`config.mk`:
```
export PLATFORM = ihp-sg13g2
export DESIGN_NAME = pt_tx_sched
export DESIGN_NICKNAME = d
export VERILOG_FILES = /design/src/rtl/pt_tx_sched.sv
export SDC_FILE = /design/constraint.sdc
export NUM_CORES = 1
export LEC_CHECK = 0
export ABC_CLOCK_PERIOD_IN_PS = 1260
export BUFFER_PORTS_ARGS = -buffer_cell sg13g2_buf_2
export CORE_MARGIN = 30
export CORE_UTILIZATION = 54
export DETAILED_ROUTE_END_ITERATION = 8
export GPL_TIMING_DRIVEN = 0
export PLACE_DENSITY = 0.75
export REMOVE_ABC_BUFFERS = 1
export SETUP_SLACK_MARGIN = 0.1
export SYNTH_ARGS = -nofsm -noshare
export SYNTH_HDL_FRONTEND = slang
export SYNTH_SLANG_ARGS = --single-unit
```
`constraint.sdc`:
```
create_clock -name clk -period 1.26 [get_ports clk]
set_input_delay 0.063 -clock clk [delete_from_list [all_inputs] [get_ports clk]]
set_output_delay 0.063 -clock clk [all_outputs]
set_load 0.01 [all_outputs]
```
`src/rtl/pt_tx_sched.sv`:
```
// pt_tx_sched: FIFO-buffered scheduler that owns the PT2262 encoder's reset and ad lines.
// The optional abort/flush input is enabled by defining PT_SCHED_ABORT_EN.
module pt_tx_sched #(
  parameter int REPEAT = 4,
  parameter int DEPTH  = 4,
  parameter int GAP    = 0
) (
  input  logic                   clk,
  input  logic                   rst,
  input  logic                   in_valid,
  input  logic [23:0]            in_data,
  output logic                   in_ready,
  input  logic                   enc_done,
  output logic                   enc_rst,
  output logic [23:0]            enc_ad,
  input  logic                   abort,
  output logic                   busy,
  output logic [3:0]             rep,
  output logic [$clog2(DEPTH):0] level,
  output logic                   ovf
);

  localparam int AW = $clog2(DEPTH);
  localparam int LW = AW + 1;
  localparam logic [3:0]  LAST_REP = 4'(REPEAT - 1);
  localparam logic [11:0] GAP_LAST = 12'(GAP - 1);

  typedef enum logic [1:0] {S_IDLE, S_ARM, S_RUN, S_GAP} state_t;

  state_t        state;
  logic [23:0]   mem [DEPTH];
  logic [AW-1:0] wr_ptr, rd_ptr;
  logic [LW-1:0] count;
  logic [11:0]   gap_cnt;
  logic          flush, push, pop, last_rep, pending;

`ifdef PT_SCHED_ABORT_EN
  assign flush = abort;
`else
  logic unused_abort;
  assign flush        = 1'b0;
  assign unused_abort = abort;
`endif

  assign in_ready = (count != LW'(DEPTH));
  assign push     = in_valid && in_ready && !flush;
  assign last_rep = (rep == LAST_REP);
  assign pop      = (state == S_RUN) && enc_done && last_rep && !flush;
  assign pending  = (rep != '0) || (count != '0);
  assign busy     = (state != S_IDLE);
  assign level    = count;

  // In RUN the encoder's own done gates its reset, blocking its auto-restart.
  always_comb begin
    enc_rst = 1'b1;
    case (state)
      S_ARM:   enc_rst = 1'b0;
      S_RUN:   enc_rst = enc_done;
      default: enc_rst = 1'b1;
    endcase
    if (flush) enc_rst = 1'b1;
  end

  always_ff @(posedge clk) begin
    if (push) mem[wr_ptr] <= in_data;
  end

  always_ff @(posedge clk) begin
    if (rst) begin
      state   <= S_IDLE;
      rep     <= '0;
      gap_cnt <= '0;
      wr_ptr  <= '0;
      rd_ptr  <= '0;
      count   <= '0;
      enc_ad  <= '0;
      ovf     <= 1'b0;
    end else begin
      if (in_valid && !in_ready) ovf <= 1'b1;
      if (flush) begin
        state   <= S_IDLE;
        rep     <= '0;
        gap_cnt <= '0;
        wr_ptr  <= '0;
        rd_ptr  <= '0;
        count   <= '0;
      end else begin
        if (push) wr_ptr <= wr_ptr + AW'(1);
        if (pop)  rd_ptr <= rd_ptr + AW'(1);
        count <= count + LW'(push) - LW'(pop);
        case (state)
          S_IDLE: begin
            if (count != '0) begin
              state  <= S_ARM;
              enc_ad <= mem[rd_ptr];
            end
          end
          S_ARM: state <= S_RUN;
          S_RUN: begin
            if (enc_done) begin
              gap_cnt <= '0;
              if (!last_rep) begin
                rep <= rep + 4'(1);
                if (GAP == 0) begin
                  state  <= S_ARM;
                  enc_ad <= mem[rd_ptr];
                end else begin
                  state <= S_GAP;
                end
              end else begin
                rep <= '0;
                // Level after the pop excludes a same-cycle push; that word is picked up from IDLE.
                if (GAP != 0) begin
                  state <= S_GAP;
                end else if (count > LW'(1)) begin
                  state  <= S_ARM;
                  enc_ad <= mem[rd_ptr + AW'(1)];
                end else begin
                  state <= S_IDLE;
                end
              end
            end
          end
          S_GAP: begin
            if (gap_cnt == GAP_LAST) begin
              if (pending) begin
                state  <= S_ARM;
                enc_ad <= mem[rd_ptr];
              end else begin
                state <= S_IDLE;
              end
            end else begin
              gap_cnt <= gap_cnt + 12'(1);
            end
          end
          default: state <= S_IDLE;
        endcase
      end
    end
  end

endmodule

```
[Word level (Yosys, flattened, before mapping)]
Memories as Yosys holds them, arrays and structs flattened. A register that Yosys moved wholly into a read port is not among the register bits.
Cells that the tools add are included.
Cells by class
  add/sub/neg operators: 6
  magnitude comparators: 1
  equal/unequal tests: 12
  mux-type cells: 23
  reductions and logical operators: 16
Operators with widths (count)
  2-to-1 mux 24 bit: 6
  one-hot mux 24 bit (3 select lines): 1
  2-to-1 mux 12 bit: 2
  one-hot mux 12 bit (2 select lines): 1
  adder 12 x 1 -> 12 bit (second input constant): 1
  equality test 12 bit (second input constant): 1
  2-to-1 mux 2 bit: 5
  inequality test 2 bit (second input constant): 5
  one-hot mux 2 bit (4 select lines): 1
  AND reduction 3 bit: 2
  AND reduction 6 bit: 1
  nonzero test 3 bit: 2
  2-to-1 mux 1 bit: 5
  adder 2 x 1 -> 2 bit (second input constant): 2
  adder 4 x 1 -> 4 bit (second input constant): 1
  equality test 2 bit (second input constant): 2
  equality test 4 x 2 -> 1 bit (second input constant): 1
  logical AND 1 bit: 4
  2-to-1 mux 4 bit: 1
  nonzero test 2 bit: 2
  nonzero test 4 bit: 1
  adder 3 x 1 -> 3 bit: 1
  > comparator 3 x 1 -> 1 bit (second input constant): 1
  inequality test 3 x 2 -> 1 bit (second input constant): 1
  8 further kinds: 8
Word-level totals
  register bits: 50
  RAM bits: 96
  input bits: 29
  output and inout bits: 35
  logic and storage cells: 67
  memories kept: 1
Memory list
  mem: words 4, width 24, read ports 2, clocked after Yosys merged registers in 1, write ports 1, line 31  | logic [23:0] mem [DEPTH];

[Logic depth before layout (Yosys ltp)]
Gate-level depths: netlist (run 1).
An unclocked memory read counts as a cell.
  depth in word-level cells: 6
  gate-level depth with buffers: 9
  depth with buffers taken out: 5

[Worst setup path after synthesis (run 1)]
Ideal clock, no wire load.
  path kind: register to register
  from: register count[0] (netlist: level[0])
  to: memory mem[1][10]
  setup time: 122 ps
  arrival time: 1174 ps
  data required time: 1138 ps
  path slack: -35 ps
  cell stages (with the launch flop): 9
  period minus slack after synthesis: 1295 ps
  cells stage by stage: dfrbpq_1 > buf_4 > nand2b_1 > o21ai_1 > buf_4 > or2_1 > nor2_2 > buf_2 > mux2_1
Between the ends
  word-level cells in the longest chain between the ends: 4
Ends and longest elaborated chain
  from (decl): line 33  | logic [LW-1:0] count;
  from (signal assigned): line 90  | count <= count + LW'(push) - LW'(pop);
  inequality test 3 bit: line 45  | assign in_ready = (count != LW'(DEPTH));
  logical AND 1 bit: line 46  | assign push = in_valid && in_ready && !flush;
  2-to-1 mux 1 bit: line 65  | if (push) mem[wr_ptr] <= in_data;
  2-to-1 mux 1 bit (implied by the code): line 65
  to (decl): line 31
Every way passes these cells.

[Final worst setup path (run 1)]
  from: register rep[3]
  to: register enc_ad[3]
Between the ends
  word-level cells in the longest chain between the ends: 4
  elaborated cells on any way between the ends: 9
  those cells by class: eq/ne: 3; mux: 3; reduce/logical: 3
Ends and longest elaborated chain
  from (decl): line 18  | output logic [3:0] rep,
  from (signal assigned): line 103  | rep <= rep + 4'(1);
  equality test 4 x 2 -> 1 bit / nonzero test 4 bit (equally long branches): line 47, 49
  2-to-1 mux 24 bit / logical OR 1 bit (equally long branches): line 102, 49
  2-to-1 mux 24 bit / inequality test 2 bit (equally long branches)
  one-hot mux 24 bit (3 select lines) / AND reduction 6 bit (equally long branches)
  to (signal assigned): line 95  | enc_ad <= mem[rd_ptr];
  to (signal assigned): line 106  | enc_ad <= mem[rd_ptr];
  to (signal assigned): line 117  | enc_ad <= mem[rd_ptr + AW'(1)];
  to (decl): line 15  | output logic [23:0] enc_ad,
Several ways; a longest one is shown, not always the timed one. The select of a mux whose other input is x is not followed.
A chain may end at the register's enable or synchronous reset.

==> results.cfg, run 1 <==
[power]
clockPowerShare_pct = 32.7
power_frac_seq_pct = 51.9
cellLeakagePower_nw = 570
ir_drop_mv = 9.20
power.switching_mw = 3.27
powerDensity_mw_per_mm2 = 864
switching_share_pct = 19.5
finalPower_mw = 16.8
power.internal_mw = 13.5
power_frac_comb_pct = 15.3

[cts]
cts_tree = built
htreeDepth = 5
clock_latency_ns = 0.37
cts.path.max_buffers = 3
cts_root_buf = buf_8
cts_made_buffers = 49
clk_pin_slew_ns = 0.03
cts_sinks = 148

[critical_path]
r2r_start = rep[3]
critPathLaunchType = flop
cp.arrival_ns = 1.68
end_kind = flop
cp_max_fo = 8
path_buf_inv = 3
cp_slowest_cell = dfrbpq_1
crit_path_frequent_cell = buf_16
required_ns = 1.48
crit_family = simple AND/OR/NAND/NOR gates
worstPathCellList = nor2_2 > nand4_1 > a22oi_1 > buf_8 > buf_16 > buf_16 > nor2_1 > nor3_2
max_stage_delay_ns = 0.24
reg2regPathDepth = 8
worstReg2RegEnd = enc_ad[3]
crit_type = reg -> reg
r2r_slack_ns = -0.20

[synthesis]
synth_seq_cells = 148
syn_area_sq_mm = 0.0139
synthCells = 581
ys_warn_count = 1
synth.distinct_cells = 33
postSynthAreaPerCell_sq_um = 23.9
synth.yosys.seq_area_share_pct = 52.2

[sta]
drv_fanout = 1
setup_tns_ns = -5.78
setup-violations-final = 68
fmax_mhz = 684
fin_crit_ns = 1.46
finalCritPeriodShare_pct = 116
relSlewSlack_pct = 86.0
hold_viol = 0
drv_slew = 0
rsz0062_at_grt = yes
worst_pin_slew_ns = 0.351
finalWorstSetupSlack_ns = -0.201
fin_skew_ns = 0.00583

[placement]
place.gp.congestion = 0.496
placed_cells = 807
io_buffer_count = 62
pre_cts_slack_ns = -0.597
place_area_sq_mm = 0.0155
hpwl_mm = 19.5

[grt]
grt_max_degree = 17
antenna_found_initial = 0
busiest_layer = Metal2
grt_overflow = 0
metal2_usage_pct = 20.9
grt_first_pass_wirelength_mm = 44.1
use_metal3_pct = 11.7
grtUsageTotal_pct = 7.97
grt_pass1_vias = 5937
use_metal4_pct = 0.252

[layout]
antennaDiodeCount = 0
layoutNonFillerInstCount = 958
final_common_cell = tiehi
nNetsFinal = 977
layout_common_cells = tiehi (148), dfrbpq_1 (133), mux2_1 (120), buf_2 (77), buf_8 (65)
post-route-cell-area_sq_mm = 0.0194
syn_to_final_growth_pct = 39.8
drive_gt1_share_pct = 28.4

[route]
viasPerCell = 6.08
first_pass_iters = 4
drc = 0
routed_wl_mm = 31.4
via_count = 5826
first_iter_violations = 331
wl_per_cell_microns = 32.7
drt.antenna.violating_nets = 0

[floorplanning]
dieArea_sq_mm = 0.0486
initial_core_util_pct = 54.7
rows = 42
tapCellCount = 0
dieWidth_microns = 220
fp.coreArea_sq_mm = 0.0254
ios = 64
die_h_microns = 220

[worst_hold_path]
min_to = rep[2]
hp-start = rst
whs_path_depth = 3
hp-class = in -> reg

[status]
failed_checks = max-fanout violations, negative setup slack
outcome = finished, violations left

[run]
drv_cap = 0
## stage by stage
| stage | hold slack [ns] | utilization (%) |
|---|---|---|
| final | 0.0839 | 76.5 |
| after global routing | 0.0949 | 76.5 |
| after CTS | 0.0682 | 73.5 |
| after detailed placement | 0.272 | 60.9 |
| after global placement | 0.275 | 59.1 |
| after floorplan | 0.116 | - |
## power by group through the flow
stage          clock [mW]  sequential (mW)  combinational, mW
2_1_floorplan           0             8.54               1.54
3_3_place_gp            0             8.62               2.03
3_5_place_dp            0             8.72               2.04
4_1_cts              5.49             8.68               2.37
5_1_grt              5.74             8.82               2.77
6_report             5.49             8.72               2.58
## worst reg2reg max path, stage delays in order (launching register included)
cell and delay [ns]:
dfrbpq_1 0.24, nor2_2 0.13, nand4_1 0.23, a22oi_1 0.22, buf_8 0.15, buf_16 0.08, buf_16 0.07, nor2_1 0.05
nor3_2 0.14
## cells in the mapped netlist, drive strengths merged
library cell	instances	area, sq um
a21o	2	25.4
a21oi	22	200
a221oi	2	29.0
a22oi	1	10.8
and2	5	45.4
and3	1	12.7
and4	2	29.0
buf	49	533
dfrbpq	148	7250
inv	9	49.0
mux2	120	2180
mux4	48	1830
nand2	10	72.6
nand2b	2	18.1
nand3	5	45.4
nand3b	7	88.9
nand4	6	65.3
nor2	53	425
nor2b	26	240
nor3	35	426
nor4	3	43.5
o21ai	12	109
or2	3	27.2
tiehi	1	7.26
xnor2	5	72.6
xor2	4	58.1
## flip-flops by register name (all words and copies together) (netlist names), named ones only
register / cells
mem: 96
enc_ad: 24
gap_cnt: 12
rep: 4
level: 3
rd_ptr: 2
state: 2
wr_ptr: 2
ovf: 1
## layout make-up
type	count	area [sq um]
Tie cell	148	1070
Timing Repair Buffer	218	3170
Multi-Input combinational cell	374	6280
Fill cell	904	5950
Clock buffer	49	1500
Inverter	9	50.8
Clock inverter	12	65.3
Sequential cell	148	7280
## cell families after synthesis
logic type / count (synthesis) / share of synthesized area, %
multiplexers: 168 / 28.8
flip-flops: 148 / 52.2
other: 1 / 0.0523
buffers and inverters: 58 / 4.19
AND/OR/NAND/NOR: 158 / 11.1
XOR/XNOR: 9 / 0.941
AO/OA/AOI/OAI: 39 / 2.69
## timing repair
action	4_1_cts	5_1_grt
gates resized for setup	163	70
hold buffers	26	0
gates cloned	0	0
setup buffers	50	15
endpoints found under the hold margin	102	0
setup endpoints to repair	141	139
pin swaps	30	26
## layer usage
layer,wire [microns],vias up
Metal1,-,2894
Metal2,17700,2727
Metal3,12300,205
Metal4,1390,0
Metal5,0,-
## worst max path at each step
stage,startpoint,end,slack [ns],depth (start not counted)
after detailed placement,level[2],mem[3][16],-0.60,7
final,rep[3],enc_ad[3],-0.20,8
after CTS,flop,enc_ad[5],0.01,6
after global routing,rep[3],enc_ad[9],-0.25,8
after global placement,level[0],mem[0][9],-2.03,4
after floorplan,level[0],mem[0][0],-0.93,4
Note: power is estimated with default switching activity, not from simulation.
==> run 2: changes to the inputs <==
--- a/config.mk
+++ b/config.mk
@@ -5,6 +5,7 @@
 export SDC_FILE = /design/constraint.sdc
 export NUM_CORES = 1
 export LEC_CHECK = 0
+export ABC_AREA = 1
 export ABC_CLOCK_PERIOD_IN_PS = 1260
 export BUFFER_PORTS_ARGS = -buffer_cell sg13g2_buf_2
 export CORE_MARGIN = 30
==> results.cfg, run 2 <==
[synthesis]
synthFlopType = dfrbpq_1
yosysMostFrequentCell = o21ai_1
synth.yosys.seq_area_share_pct = 51.2
synth_top_area_share_pct = 51.2
syn_area_sq_mm = 0.0142
synthCells = 971
synth_seq_cells = 148
synthTopCellsByArea = dfrbpq_1 (51%), o21ai_1 (12%), nand2_1 (8.4%)
postSynthAreaPerCell_sq_um = 14.6
synth_commonest_cells = o21ai_1 (192), nand2_1 (163), dfrbpq_1 (148)
yosys.area.top_type = dfrbpq_1
ys_warn_count = 1
synth.distinct_cells = 27

[sta]
rsz0062_at_grt = yes
drv_slew = 0
finalCritPeriodShare_pct = 148
fmax_mhz = 536
fin_skew_ns = 0.0212
setup-violations-final = 138
relSlewSlack_pct = 83.3
finalWorstSetupSlack_ns = -0.604
fin_crit_ns = 1.86
hold_viol = 0
setup_tns_ns = -22.39
drv_fanout = 1
worst_pin_slew_ns = 0.418

[route]
via_count = 9030
first_pass_iters = 5
first_iter_violations = 818
routed_wl_mm = 43.5
wl_per_cell_microns = 30.9
viasPerCell = 6.43
drt.antenna.violating_nets = 0
drc = 0

[power]
power_frac_seq_pct = 47.9
power.switching_mw = 4.77
powerDensity_mw_per_mm2 = 902
power_frac_comb_pct = 22.8
cellLeakagePower_nw = 509
power.internal_mw = 14.3
clockPowerShare_pct = 29.3
finalPower_mw = 19.0
ir_drop_mv = 13.6
switching_share_pct = 25.1

[cts]
clock_latency_ns = 0.38
clk_pin_slew_ns = 0.03
cts_root_buf = buf_8
htreeDepth = 5
cts_made_buffers = 49
cts_sinks = 148
cts_tree = built
cts.path.max_buffers = 3

[placement]
pre_cts_slack_ns = -1.19
hpwl_mm = 24.5
place_area_sq_mm = 0.0160
io_buffer_count = 62
place.gp.congestion = 0.510

[floorplanning]
fp.coreArea_sq_mm = 0.0256
rows = 42
tapCellCount = 0
ios = 64
initial_core_util_pct = 55.3
die_h_microns = 222
dieArea_sq_mm = 0.0492
dieWidth_microns = 222

[critical_path]
end_kind = flop
crit_path_frequent_cell = nand2_1
cp.arrival_ns = 2.10
crit_path_start = state[0]
r2r_start = state[0]
crit_type = reg -> reg
path_buf_inv = 4
critPathLaunchType = flop
cp_slowest_cell = dfrbpq_1
crit_family = simple AND/OR/NAND/NOR gates
required_ns = 1.50
max_stage_delay_ns = 0.25
cp_max_fo = 8
worstPathCellList = nand2_2 > inv_2 > buf_2 > nand2_1 > o21ai_1 > buf_4 > nand3_1 > buf_8 > nand2_1 > nand2_1 > nor2b_1

[layout]
largest_register_ffs = 96
n_fill_cell = 840
register_area_sq_mm = 0.00726
multi_input_area_sq_mm = 0.00615
layout_common_cells = o21ai_1 (192), tiehi (148), dfrbpq_1 (141), nand2_1 (106), buf_2 (98)
drive_gt1_share_pct = 24.2
antennaDiodeCount = 0
regMostFlops = mem
fin_util_pct = 82.5
nNetsFinal = 1424
post-route-cell-area_sq_mm = 0.0211
top_regs = mem: 96 flops, enc_ad: 24 flops, gap_cnt: 12 flops
final_common_cell = o21ai_1
syn_to_final_growth_pct = 49.2

[grt]
grtUsageTotal_pct = 10.3
grt_max_degree = 17
antenna_found_initial = 0
grt_pass1_vias = 8071
grt_first_pass_wirelength_mm = 58.0
grt_overflow = 0

[worst_hold_path]
hp-start = rst
hp-class = in -> reg

[status]
outcome = finished, violations left
failed_checks = max-fanout violations, negative setup slack

[run]
drv_cap = 0
run 2: cell count changes in the layout (fill, tap and decap cells not counted), sizes merged, moves of 45 or more:
cell,previous run,this run
mux4,48,0
nand3,5,50
inv,21,97
mux2,120,0
buf,241,320
nand2,10,169
o21ai,12,192
run 2: cell type report:
class / count / share of cell area, %
clock inverters: 12 / 0.309
repair buffers: 297 / 21.6
inverters: 85 / 2.38
flip-flops and latches: 148 / 34.4
clock buffers: 49 / 7.12
multi-input cells: 666 / 29.1
tie cells: 148 / 5.09
run 2: tightest hold or removal path, delay by kind of cell:
family | cells | cell delay (ns)
AOI/OAI and AO/OA | 1 | 0.06
buffers and inverters | 3 | 0.32
run 2: per-stage QoR:
stage | hold slack, ns | cells
detailed placement | 0.260 | 1222
CTS | 0.0338 | 1383
global route | 0.0465 | 1405
global placement | 0.251 | 1109
floorplan | 0.116 | 1047
finish | 0.105 | 1405
run 2: power by group through the flow:
stage	Sequential [mW]	Combinational (mW)	Clock, mW
floorplan	8.91	1.72	0
detailed placement	8.99	2.80	0
CTS	8.98	3.66	5.48
finish	9.12	4.34	5.58
global route	9.22	4.69	5.79
global placement	8.95	2.59	0
run 2: cell families (layout without fill, tap and decap cells):
kind of cell    Yosys count  in the layout  share of synthesized area, %
flops                   148            148                          51.2
buf+inv                 156            443                          7.84
other cells               1            148                        0.0513
simple gates            380            380                          21.8
compound gates          282            282                          18.7
xor+xnor                  4              4                         0.410
run 2: path summary, 6_finish.rpt:
check | endpoint | slack (ns) | cells after the start
max | enc_ad[6] | -0.60 | 11
min | rep[1] | 0.10 | 4
max reg2reg | enc_ad[6] | -0.60 | 11
min reg2reg | mem[0][18] | 0.30 | 2
run 2: what timing repair did:
action,in CTS,in global routing
hold endpoints to repair,98,0
gates resized for setup,253,109
endpoints found under the setup margin,143,146
hold buffers,26,0
pin swaps,26,25
setup buffers,75,22
run 2: per-layer routing:
metal | vias to the layer above | wire (microns) | track usage [%]
Metal1 | 4091 | - | -
Metal5 | - | 97 | 0
Metal3 | 748 | 16400 | 14.6
Metal2 | 4178 | 21600 | 27.1
Metal4 | 13 | 5450 | 0.837
==> run 3: changes to the inputs <==
--- a/config.mk
+++ b/config.mk
@@ -6,13 +6,14 @@
 export NUM_CORES = 1
 export LEC_CHECK = 0
 export ABC_AREA = 1
-export ABC_CLOCK_PERIOD_IN_PS = 1260
+export ABC_CLOCK_PERIOD_IN_PS = 1800
 export BUFFER_PORTS_ARGS = -buffer_cell sg13g2_buf_2
+export CORE_ASPECT_RATIO = 0.6
 export CORE_MARGIN = 30
-export CORE_UTILIZATION = 54
+export CORE_UTILIZATION = 45
 export DETAILED_ROUTE_END_ITERATION = 8
 export GPL_TIMING_DRIVEN = 0
-export PLACE_DENSITY = 0.75
+export PLACE_DENSITY = 0.61
 export REMOVE_ABC_BUFFERS = 1
 export SETUP_SLACK_MARGIN = 0.1
 export SYNTH_ARGS = -nofsm -noshare
==> constraint.sdc (replaced) <==
create_clock -name clk -period 1.8 [get_ports clk]
set_input_delay 0.09 -clock clk [delete_from_list [all_inputs] [get_ports clk]]
set_output_delay 0.09 -clock clk [all_outputs]
set_load 0.01 [all_outputs]
==> results.cfg, run 3 (synthesis results as in run 2) <==
[status]
outcome = finished, violations left
failed_checks = max-fanout violations, negative setup slack

[sta]
hold_viol = 0
rsz0062_at_grt = yes
drv_fanout = 1
setup_tns_ns = -0.538
setup-violations-final = 4
relSlewSlack_pct = 88.9
fmax_mhz = 506
finalWorstSetupSlack_ns = -0.175
drv_slew = 0
finalCritPeriodShare_pct = 110
fin_crit_ns = 1.97
fin_skew_ns = 0.0123
worst_pin_slew_ns = 0.279
holdWs_ns = 0.0308

[grt]
use_metal4_pct = 0.256
use_metal3_pct = 13.9
grt_overflow = 0
grt_first_pass_wirelength_mm = 53.6
busiest_layer = Metal2
antenna_found_initial = 0
grtUsageTotal_pct = 7.98
grt_pass1_vias = 7890
grt_max_degree = 17
metal2_usage_pct = 18.2

[critical_path]
max_stage_delay_ns = 0.18
path_buf_inv = 21
critPathLaunchType = flop
crit_path_frequent_cell = buf_1
crit_cells = 26
required_ns = 2.05
cp.arrival_ns = 2.22
end_kind = flop
reg2regPathDepth = 26
cp_slowest_cell = dfrbpq_2
cp_max_fo = 3
crit_type = reg -> reg
crit_family = buffers and inverters

[floorplanning]
dieWidth_microns = 289
die_h_microns = 197
ios = 64
dieArea_sq_mm = 0.0570
initial_core_util_pct = 45.5
fp.coreArea_sq_mm = 0.0311
rows = 36
tapCellCount = 0

[placement]
io_buffer_count = 62
place.gp.congestion = 0.491
hpwl_mm = 25.4

[layout]
layout_common_cells = o21ai_1 (192), nand2_1 (158), tiehi (148), dfrbpq_1 (144), buf_1 (103)
drive_gt1_share_pct = 14.4
syn_to_final_growth_pct = 33.0
nNetsFinal = 1377
antennaDiodeCount = 0
largest_register_ffs = 96
regMostFlops = mem
top_regs = mem: 96 flops, enc_ad: 24 flops, gap_cnt: 12 flops
final_common_cell = o21ai_1

[route]
via_count = 7633
routed_wl_mm = 34.8
wl_per_cell_microns = 25.6
first_pass_iters = 4
wl_metal4_mm = 1.32
viasPerCell = 5.62
wl_metal2_mm = 17.0
first_iter_violations = 335
dr_wl_metal3_mm = 16.4
drt.antenna.violating_nets = 0
drc = 0

[worst_hold_path]
whs_path_depth = 3
hp-class = in -> reg

[power]
ir_drop_mv = 14.9
powerDensity_mw_per_mm2 = 667
cellLeakagePower_nw = 887

[cts]
cts_root_buf = buf_8
clock_latency_ns = 0.37
clk_pin_slew_ns = 0.03
cts.path.max_buffers = 3
cts_sinks = 148
cts_tree = built
cts_made_buffers = 49
htreeDepth = 5

[run]
drv_cap = 0
run 3: stage by stage:
step	power (mW)	util, %	setup slack (ns)	cell area, sq um	std cells
floorplan	7.44	-	-0.296	14600	1047
global placement	8.15	48.7	-2.07	15100	1109
detailed placement	8.30	51.3	-0.778	15900	1220
CTS	12.4	59.7	0.0110	18600	1352
global route	13.1	60.6	-0.291	18800	1358
finish	12.6	60.6	-0.175	18800	1358
run 3: worst min-delay path: cells and delay by family:
kind / cells / cell delay, ns
buf+inv: 2 / 0.21
compound gates: 1 / 0.06
run 3: path summary, 6_finish.rpt:
path	from	end	slack (ns)
max	gap_cnt[1]	gap_cnt[3]	-0.17
max reg2reg	gap_cnt[1]	gap_cnt[3]	-0.17
min	rst	gap_cnt[10]	0.03
min reg2reg	mem[0][19]	mem[0][19]	0.30
run 3: layer usage:
metal   up-vias  part of all wire (%)
Metal3      221                    47
Metal5        -                  0.12
Metal4        4                   3.8
Metal1     3978                     -
Metal2     3430                    49
run 3: where the power goes:
group	internal, mW	switching (mW)
logic	1.18	1.23
clock network	2.65	1.21
registers	5.83	0.454
total	9.67	2.90
run 3: what timing repair did:
item                                   CTS  global route
hold buffers                            25             0
endpoints found under the hold margin   97             0
setup buffers                           46             6
pin swaps                               11            13
setup endpoints to repair               48            70
gates resized for setup                 66            42
run 3: layout make-up:
cell class,count,area (sq um)
inverter,85,468
clock inverter,12,65.3
multi-input combinational,666,5820
fill,1670,12300
tie,148,1070
timing repair buffer,250,2650
clock buffer,49,1500
sequential,148,7260
